<file path="src/rtl/bcd_palindrome_pkg.sv">
// Shared types, sizing and the digit-ordering helper for the BCD palindrome transmitter.
package bcd_palindrome_pkg;

  localparam int unsigned MAX_DIGITS_DEFAULT = 16;
  // Wide enough to hold a digit count of 0..MAX_DIGITS_DEFAULT.
  localparam int unsigned LEN_W = 5;

  typedef enum logic [1:0] {
    IDLE,
    SEND,
    DONE
  } state_e;

  // Source digit index for output position i. When mirroring, the second half of the word
  // walks back down through the first ceil(len/2) digits.
  function automatic logic [LEN_W-1:0] mirror_index(input logic [LEN_W-1:0] i,
                                                    input logic [LEN_W-1:0] len,
                                                    input logic             mirror);
    logic [LEN_W-1:0] h;
    h = (len + LEN_W'(1)) >> 1;
    if (mirror && (i >= h)) begin
      return len - i - LEN_W'(1);
    end
    return i;
  endfunction

endpackage

</file>
<file path="src/rtl/bcd_seed_checker.sv">
// Combinational check that every digit the transmitter will actually use is a legal BCD digit.
// Digits beyond the used range are ignored.
module bcd_seed_checker
  import bcd_palindrome_pkg::*;
#(
  parameter int unsigned MAX_DIGITS = MAX_DIGITS_DEFAULT
) (
  input  logic [4*MAX_DIGITS-1:0] seed,
  input  logic [LEN_W-1:0]        len,
  input  logic                    mirror,
  output logic                    ok
);

  logic [LEN_W-1:0] used;

  // Mirrored words only read the first ceil(len/2) digits.
  always_comb begin
    used = mirror ? ((len + LEN_W'(1)) >> 1) : len;
    ok   = 1'b1;
    for (int k = 0; k < int'(MAX_DIGITS); k++) begin
      if ((LEN_W'(k) < used) && (seed[4*MAX_DIGITS-1-4*k -: 4] > 4'd9)) begin
        ok = 1'b0;
      end
    end
  end

endmodule

</file>
<file path="src/rtl/bcd_palindrome_tx.sv">
// Serial BCD digit transmitter: emits a latched seed one digit per ready/valid transfer,
// either verbatim or mirrored into a palindrome.
// Optional feature: define BCD_CHECK_EN to reject starts whose used digits exceed 9.
module bcd_palindrome_tx
  import bcd_palindrome_pkg::*;
#(
  parameter int unsigned MAX_DIGITS = MAX_DIGITS_DEFAULT
) (
  input  logic                    clk,
  input  logic                    reset,
  input  logic                    start,
  input  logic [4*MAX_DIGITS-1:0] seed,
  input  logic [LEN_W-1:0]        len,
  input  logic                    mirror,
  input  logic                    digit_ready,
  output logic [3:0]              digit_out,
  output logic                    digit_valid,
  output logic [LEN_W-1:0]        len_out,
  output logic                    busy,
  output logic                    done,
  output logic                    err
);

  localparam int unsigned SEED_W = 4 * MAX_DIGITS;

  state_e            state_q, state_d;
  logic [LEN_W-1:0]  idx_q, idx_d;
  logic [LEN_W-1:0]  len_q, len_d;
  logic [SEED_W-1:0] seed_q, seed_d;
  logic              mirror_q, mirror_d;
  logic [3:0]        digit_q, digit_d;
  logic              err_q, err_d;

  logic              len_ok;
  logic              bcd_ok;
  logic              start_ok;
  logic              last;
  logic [LEN_W-1:0]  next_src;
  logic [SEED_W-1:0] next_shifted;
  logic [3:0]        next_digit;

  assign len_ok   = (len != '0) && (len <= LEN_W'(MAX_DIGITS));
  assign start_ok = len_ok && bcd_ok;

`ifdef BCD_CHECK_EN
  bcd_seed_checker #(
    .MAX_DIGITS (MAX_DIGITS)
  ) u_checker (
    .seed   (seed),
    .len    (len),
    .mirror (mirror),
    .ok     (bcd_ok)
  );
`else
  assign bcd_ok = 1'b1;
`endif

  // Look up the digit for the following position so digit_out can be registered.
  always_comb begin
    last         = (idx_q == (len_q - LEN_W'(1)));
    next_src     = mirror_index(idx_q + LEN_W'(1), len_q, mirror_q);
    next_shifted = seed_q << {next_src, 2'b00};
    next_digit   = next_shifted[SEED_W-1 -: 4];
  end

  // Next-state logic: start acceptance, transfer stepping and the one-cycle DONE state.
  always_comb begin
    state_d  = state_q;
    idx_d    = idx_q;
    len_d    = len_q;
    seed_d   = seed_q;
    mirror_d = mirror_q;
    digit_d  = digit_q;
    err_d    = 1'b0;
    unique case (state_q)
      IDLE: begin
        if (start) begin
          if (start_ok) begin
            state_d  = SEND;
            idx_d    = '0;
            len_d    = len;
            seed_d   = seed;
            mirror_d = mirror;
            // Position 0 always maps to digit 0, mirrored or not.
            digit_d  = seed[SEED_W-1 -: 4];
          end else begin
            err_d = 1'b1;
          end
        end
      end
      SEND: begin
        if (digit_ready) begin
          if (last) begin
            state_d = DONE;
          end else begin
            idx_d   = idx_q + LEN_W'(1);
            digit_d = next_digit;
          end
        end
      end
      DONE: begin
        state_d = IDLE;
      end
      default: begin
        state_d = IDLE;
      end
    endcase
  end

  // State and datapath registers with synchronous reset.
  always_ff @(posedge clk) begin
    if (reset) begin
      state_q  <= IDLE;
      idx_q    <= '0;
      len_q    <= '0;
      seed_q   <= '0;
      mirror_q <= 1'b0;
      digit_q  <= '0;
      err_q    <= 1'b0;
    end else begin
      state_q  <= state_d;
      idx_q    <= idx_d;
      len_q    <= len_d;
      seed_q   <= seed_d;
      mirror_q <= mirror_d;
      digit_q  <= digit_d;
      err_q    <= err_d;
    end
  end

  // Outputs decode straight from registers, so valid never depends on ready.
  always_comb begin
    digit_out   = digit_q;
    digit_valid = (state_q == SEND);
    busy        = (state_q != IDLE);
    done        = (state_q == DONE);
    err         = err_q;
    len_out     = len_q;
  end

endmodule

</file>
<file path="config.mk">
export PLATFORM = asap7
export DESIGN_NAME = bcd_palindrome_tx
export DESIGN_NICKNAME = d
export VERILOG_FILES = /design/src/rtl/bcd_palindrome_pkg.sv /design/src/rtl/bcd_seed_checker.sv /design/src/rtl/bcd_palindrome_tx.sv
export SDC_FILE = /design/constraint.sdc
export NUM_CORES = 1
export LEC_CHECK = 0
export BUFFER_PORTS_ARGS = -buffer_cell BUFx4_ASAP7_75t_R
export CAP_MARGIN = 10
export CORE_AREA = 1 1 15.6 15.8
export CORNER = WC
export CTS_CLUSTER_SIZE = 40
export DETAILED_ROUTE_END_ITERATION = 16
export DIE_AREA = 0 0 16.6 16.8
export PLACE_DENSITY_LB_ADDON = 0.1
export SKIP_LAST_GASP = 1
export SYNTH_ARGS = -nofsm -noshare
export SYNTH_HDL_FRONTEND = slang
export SYNTH_SLANG_ARGS = --single-unit
</file>
<file path="constraint.sdc">
# times in ps, capacitances in fF
create_clock -name clk -period 790 [get_ports clk]
set_clock_uncertainty 10 [all_clocks]
set_input_delay 118.5 -clock clk [delete_from_list [all_inputs] [get_ports clk]]
set_output_delay 118.5 -clock clk [all_outputs]
set_load 2 [all_outputs]
</file>
==> impl_metrics.toml, run 1 <==
[pwr]
comb_power_share_pct = 31.8
power.switching_uw = 80.6
share_seq_of_total_power_pct = 43.3
ir_drop_v = 0.000889
power.clock.fraction_pct = 24.8
power_report.internal_total_uw = 186
switching_share_pct = 30.1
pwr_density_cell_mw_per_mm2 = 2990
p_leak_nw = 1090

[setup_path]
crit_path_max_fanout = 39
crit_start = "idx_q[0]"
cp_top_family = "compound AO/OA/AOI/OAI gates"
cp_data_arrival_time_ps = 836
criticalPathCategory = "reg2reg"
worst_setup_path_endpoint = "digit_out[1]"
r2r_start = "idx_q[0]"
cp_slowest_stage_delay_ps = 103
critical_path.cell_chain = "BUFx3 -> INVx2 -> AO21x1 -> AO221x1 -> MAJx2 -> NAND2x2 -> AO211x2 -> AOI221x1 -> AO32x1 -> OA21x2 -> OA31x2"
ff2ff_setup_slack_ps = 39
reg2reg_depth = 11
rr_endpoint = "digit_out[1]"
crit_required_ps = 875
cp_num_cells = 11
critical_path.slowest_cell = "AO211x2"
wp_buf_inv = 2
endpoint_kind = "register"
cp-start-kind = "register"

[sta]
worstMarginPinSlew_ps = 266
max_slew_margin_pct = 16.9
fin_worst_hold_slack_ps = 47.0
fin_tns_setup_ps = 0
rsz0062_at_grt = "no"
min_period_over_period_pct = 95.1
maxClockFrequency_mhz = 1330
final_max_slew_viol_count = 0
finalWorstPathRequiredPeriod_ps = 751
post-route-worst-setup-slack_ps = 38.8
hold_viol = 0
finalSetupViolations = 0

[synthesis]
synth.top_cell.area_share_pct = 28.5
ys_top_cells_by_count = "BUFx2, DFFHQNx1, NAND2x1"
syn-cell-area_sq_um = 83.9
synth-main-ff-cell = "DFFHQNx1"
synth.top_cells.by_area = "DFFHQNx1, OA211x2, BUFx2"
syn-num-nets = 755
synth_area_leader_cell = "DFFHQNx1"
async_reset_ff_share_pct = 0
synth.ff_latch_count = 82
synth_cell_types = 39
syn_inst = 678
syn_area_per_cell_sq_um = 0.124
seq_area_frac_synth_pct = 28.5
ys.warnings.count = 1
most_common_cell_in_the_netlist = "BUFx2"

[clocking]
cts_max_level = 3
cts_tree = "built"
cts.hold.buffers_added = 0
insertion_delay_ps = 95
clk_path_buf_depth = 2
clkTransAtPathRegs_ps = 38
tritoncts_num_sinks = 82
cts_root_buf = "BUFx4"
cts_buffers = 9

[route]
detail_route.iter0.violations = 124
firstDrtPassIters = 3
post_drt_via_cell_ratio = 7.67
drcViolationCount = 0
number_of_vias_in_the_routed_layout = 5973
wirelength_microns = 1810
drt-wirelength-per-cell_microns = 2.33
ant_nets = 0

[floorplanning]
ioPinCount = 87
floorplan.die_area_sq_um = 279
initial_core_util_pct = 39.6
row_count = 54
core_area_sq_um = 212
fp.dieW_microns = 16.6
height_of_the_chip_microns = 16.8

[finish]
drive_gt1_share_pct = 45.2
finalInstanceArea_sq_um = 89.6
fin_nets = 743
layout.filler_cells = 1096
fin_cells = 779
syn2layout_area_growth_pct = 6.72
antennaDiodeCount = 0

[grt]
grt_first_pass_wirelength_microns = 2890
vias_in_the_first_global_route = 5578
track_usage_pct = 7.95
grt_max_degree = 71
globalRoute.totalOverflow = 0

[place]
place_area_sq_um = 87.6
total_of_buffers_placed_on_input_and_output_ports = 86
dpl.hpwl_microns = 1330
gp_congestion = 0.557
detailedPlace.worstSlack_ps = 24.0
placed_cells_incl_taps = 763

[status]
outcome = "complete, no violations"

[flow_run]
max-cap-violations = 0

[worst_hold_path]
hold_wc_path_type = "in2reg"
## worst min-delay path by stage
stage,cells past startpoint,endpoint,slack [ps],from
floorplan,2,digit_out[0],102,digit_out[0]
global placement,2,digit_out[3],107,digit_out[3]
CTS,2,state_q[1],44,digit_ready
finish,2,state_q[1],47,digit_ready
detailed placement,2,digit_out[3],108,digit_out[3]
global route,2,state_q[1],39,digit_ready
## what timing repair did
action | 4_1_cts | 5_1_grt
gates resized for setup | 0 | 1
setup buffers | 0 | 0
setup endpoints to repair | 0 | 4
## cell usage in the layout (no fill, tap or decap), drive strengths merged, types with 7 or more instances in the layout
cell / count
OR3: 9
BUF: 112
OA211: 72
INV: 31
OA21: 28
AND3: 14
NAND2: 78
AOI221: 11
XNOR2: 11
AND2: 54
NOR2: 7
DFFHQN: 82
AOI21: 11
AO221: 17
AO22: 39
OAI22: 8
AO21: 52
## power by group through the flow
stage	clock network (mW)	registers, mW	logic (mW)
floorplan	0	0.118	0.0776
global placement	0	0.120	0.0845
detailed placement	0	0.120	0.0851
CTS	0.0673	0.116	0.0854
global route	0.0702	0.117	0.0897
finish	0.0665	0.116	0.0853
## kinds of logic (layout without fill, tap and decap cells)
family | after synthesis | count (layout) | synth area share (%)
compound gates | 256 | 256 | 37.3
simple gates | 173 | 173 | 18.3
flops | 82 | 82 | 28.5
buf+inv | 150 | 143 | 12.5
xor+xnor | 13 | 13 | 2.52
fa+ha+maj | 4 | 4 | 0.886
## area by class of cell
class	instances	area [sq um]	share of cell area, %
multi-input combinational	446	49.5	55.3
sequential	82	23.9	26.7
timing repair buffer	98	9.77	10.9
tap	108	3.15	3.52
clock buffer	14	1.72	1.92
inverter	29	1.31	1.47
clock inverter	2	0.175	0.195
## per-stage QoR
step	power [mW]	util, %
6_report	0.268	42.3
5_1_grt	0.277	42.3
4_1_cts	0.269	42.3
3_5_place_dp	0.205	41.4
3_3_place_gp	0.205	41.4
2_1_floorplan	0.195	-
## layer usage
layer  up-vias  routed length (microns)  global-route usage (%)  part of all wire, %
M7           -                        0                       0                    0
M6           0                        0                       0                    0
M5           0                       58                    2.44                  3.2
M4          60                      112                    1.92                  6.2
M3         275                      830                    15.2                   46
M2        3297                      812                    19.2                   45
M1        2341                        -                       -                    -
## flip-flops by register name (all words and copies together) (netlist names)
signal and cells:
state_q 2, len_out 5, mirror_q 1, err 1, idx_q 5, digit_out 4, seed_q 64
Power figures use the tool's default switching activity.
==> inputs of run 2 (changes only) <==
ABC_AREA = 1   (was unset)
CORE_AREA = 1 1 14.9 15.1   (was 1 1 15.6 15.8)
DIE_AREA = 0 0 15.9 16.1   (was 0 0 16.6 16.8)
==> run 2 against run 1 <==
- non-clock buffer count down 3
- wire length shrank 13%
- utilization rose by 2.5 points
- worst hold slack improved by 0.89 ps
- critical path type unchanged
- largest cell class unchanged
- final cell count down 0.39%
- area after synthesis decreased by 10%
- highest routed layer unchanged
- global-route usage is 0.21 points lower
- synthesized cell count down 9.9%
- design area fell by 4.8%
- clock power grew 5.0%
- via count fell by 11%
- sequential share of layout area rose by 1.3 points
==> impl_metrics.toml, run 2 <==
[floorplanning]
height_of_the_chip_microns = 16.1
ioPinCount = 87
initial_core_util_pct = 39.7
floorplan.die_area_sq_um = 256
row_count = 51
core_area_sq_um = 190
fp.dieW_microns = 15.9

[synthesis]
most_common_cell_in_the_netlist = "OA21x2"
ys_top_cells_by_count = "OA21x2, OAI21x1, INVx1"
synth-main-ff-cell = "DFFHQNx1"
synth.ff_latch_count = 82
synth-xor-area-share_pct = 2.55
syn_area_per_cell_sq_um = 0.124
syn-num-nets = 688
seq_area_frac_synth_pct = 31.7
syn-cell-area_sq_um = 75.5
synth.top_cell.area_share_pct = 31.7
ys.warnings.count = 1
synth_area_leader_cell = "DFFHQNx1"
synth_cell_types = 37
async_reset_ff_share_pct = 0
synth_compound_area_share_pct = 45.3
synth_adder_area_share_pct = 0.811
area_share_of_and_or_nand_nor_cells_after_synthesis_pct = 6.58
syn_inst = 611
synth.top_cells.by_area = "DFFHQNx1, OA21x2, OAI21x1"
synth_comb_area_leader = "compound AO/OA/AOI/OAI gates"

[clocking]
cts_root_buf = "BUFx4"
tritoncts_num_sinks = 82
cts_buffers = 9
cts_max_level = 3
cts_setup_buffers = 0
insertion_delay_ps = 95
clkTransAtPathRegs_ps = 40
post_cts_resize_count = 0
cts_tree = "built"
clk_path_buf_depth = 2
cts.hold.buffers_added = 0

[worst_hold_path]
hold_wc_path_type = "in2reg"
worstHoldPathCells = 2

[sta]
max_slew_margin_pct = 30.3
maxClockFrequency_mhz = 1370
finalSetupViolations = 0
min_period_over_period_pct = 92.1
fin_tns_setup_ps = 0
finalWorstPathRequiredPeriod_ps = 728
rsz0062_at_grt = "no"
hold_viol = 0
final_max_slew_viol_count = 0
worstMarginPinSlew_ps = 223
fin_worst_hold_slack_ps = 47.8

[route]
number_of_vias_in_the_routed_layout = 5293
drcViolationCount = 0
firstDrtPassIters = 4
post_drt_via_cell_ratio = 6.82
wirelength_microns = 1570
m2Wirelength_microns = 706
detail_route.iter0.violations = 96
wl_m4_microns = 105
ant_nets = 0
drt-wirelength-per-cell_microns = 2.03
dr_wl_m3_microns = 708

[finish]
antennaDiodeCount = 0
drive_gt1_share_pct = 44.5
finalInstanceArea_sq_um = 85.3
fin_cells = 776
syn2layout_area_growth_pct = 12.9
register_with_the_most_flip_flops = "seed_q"
layout_commonest_cell = "OA21x2"
layout_common_cells = "OA21x2, OAI21x1, BUFx4, INVx1, DFFHQNx1"
final_core_utilization_pct = 44.8
largest_reg_flops = 64
fin_nets = 746

[place]
placed_cells_incl_taps = 760
dpl.hpwl_microns = 1160
place_area_sq_um = 83.3
total_of_buffers_placed_on_input_and_output_ports = 86
gp_congestion = 0.551

[grt]
globalRoute.totalOverflow = 0
grt_max_degree = 71
grt_first_pass_wirelength_microns = 2550
track_usage_pct = 7.74
vias_in_the_first_global_route = 5035

[setup_path]
cp_data_arrival_time_ps = 808
crit_path_max_fanout = 16
cp-start-kind = "register"
criticalPathCategory = "reg2reg"
crit_required_ps = 870
endpoint_kind = "register"
reg2reg_depth = 14

[status]
outcome = "complete, no violations"

[pwr]
pwr_density_cell_mw_per_mm2 = 3460
p_leak_nw = 1070
ir_drop_v = 0.00107

[flow_run]
max-cap-violations = 0
[run 2: path summary, 6_finish.rpt]
check	start	slack, ps	to
max	len_out[0]	62	digit_out[3]
min	start	48	err
max reg2reg	len_out[0]	62	digit_out[3]
min reg2reg	digit_out[0]	96	digit_out[0]
[run 2: power by group]
part | leakage, nW | switching (mW) | internal [mW]
sequential | 224 | 0.00529 | 0.109
combinational | 810 | 0.0628 | 0.0465
clock | 35.6 | 0.0349 | 0.0349
[run 2: final cells by class]
type,count,area (sq um)
timing repair buffer,95,9.61
clock buffer,14,1.82
multi-input combinational,375,41.7
sequential,82,23.9
inverter,106,5.06
tap,102,2.97
clock inverter,2,0.175
fill,1055,105
[run 2: critical path, cell delays in order, from the launching register on]
cell and delay [ps]:
DFFHQNx1 136, NOR2x2 56, NAND3x2 41, XOR2x2 58, AOI21x1 33, OAI21x1 25
OAI21x1 78, NAND2x1 36, OAI21x1 17, BUFx2 94, AOI21x1 41, OAI21x1 30
AOI21x1 23, OAI21x1 22, AOI21x1 16
[run 2: metrics by stage]
step / worst slack (ps) / total power [mW]
global route: 23.9 / 0.306
detailed placement: 66.1 / 0.230
global placement: 78.0 / 0.230
floorplan: 138 / 0.219
CTS: 59.0 / 0.297
finish: 62.5 / 0.295
[run 2: cells by family (layout without fill, tap and decap cells)]
family                     after synthesis  count (layout)
DFF                                     82              82
AOI/OAI and AO/OA                      314             314
buffers and inverters                  154             217
xor gates and xnor gates                12              12
adders and majority gates                3               3
and+or+nand+nor                         46              46
[run 2: layer usage]
metal  part of all wire (%)  vias to the layer above  track usage, %
M7                        0                        -               0
M6                        0                        0               0
M5                      3.2                        0            2.12
M4                      6.7                       55            2.44
M3                       45                      210            13.9
M2                       45                     2897            19.5
M1                        -                     2131               -
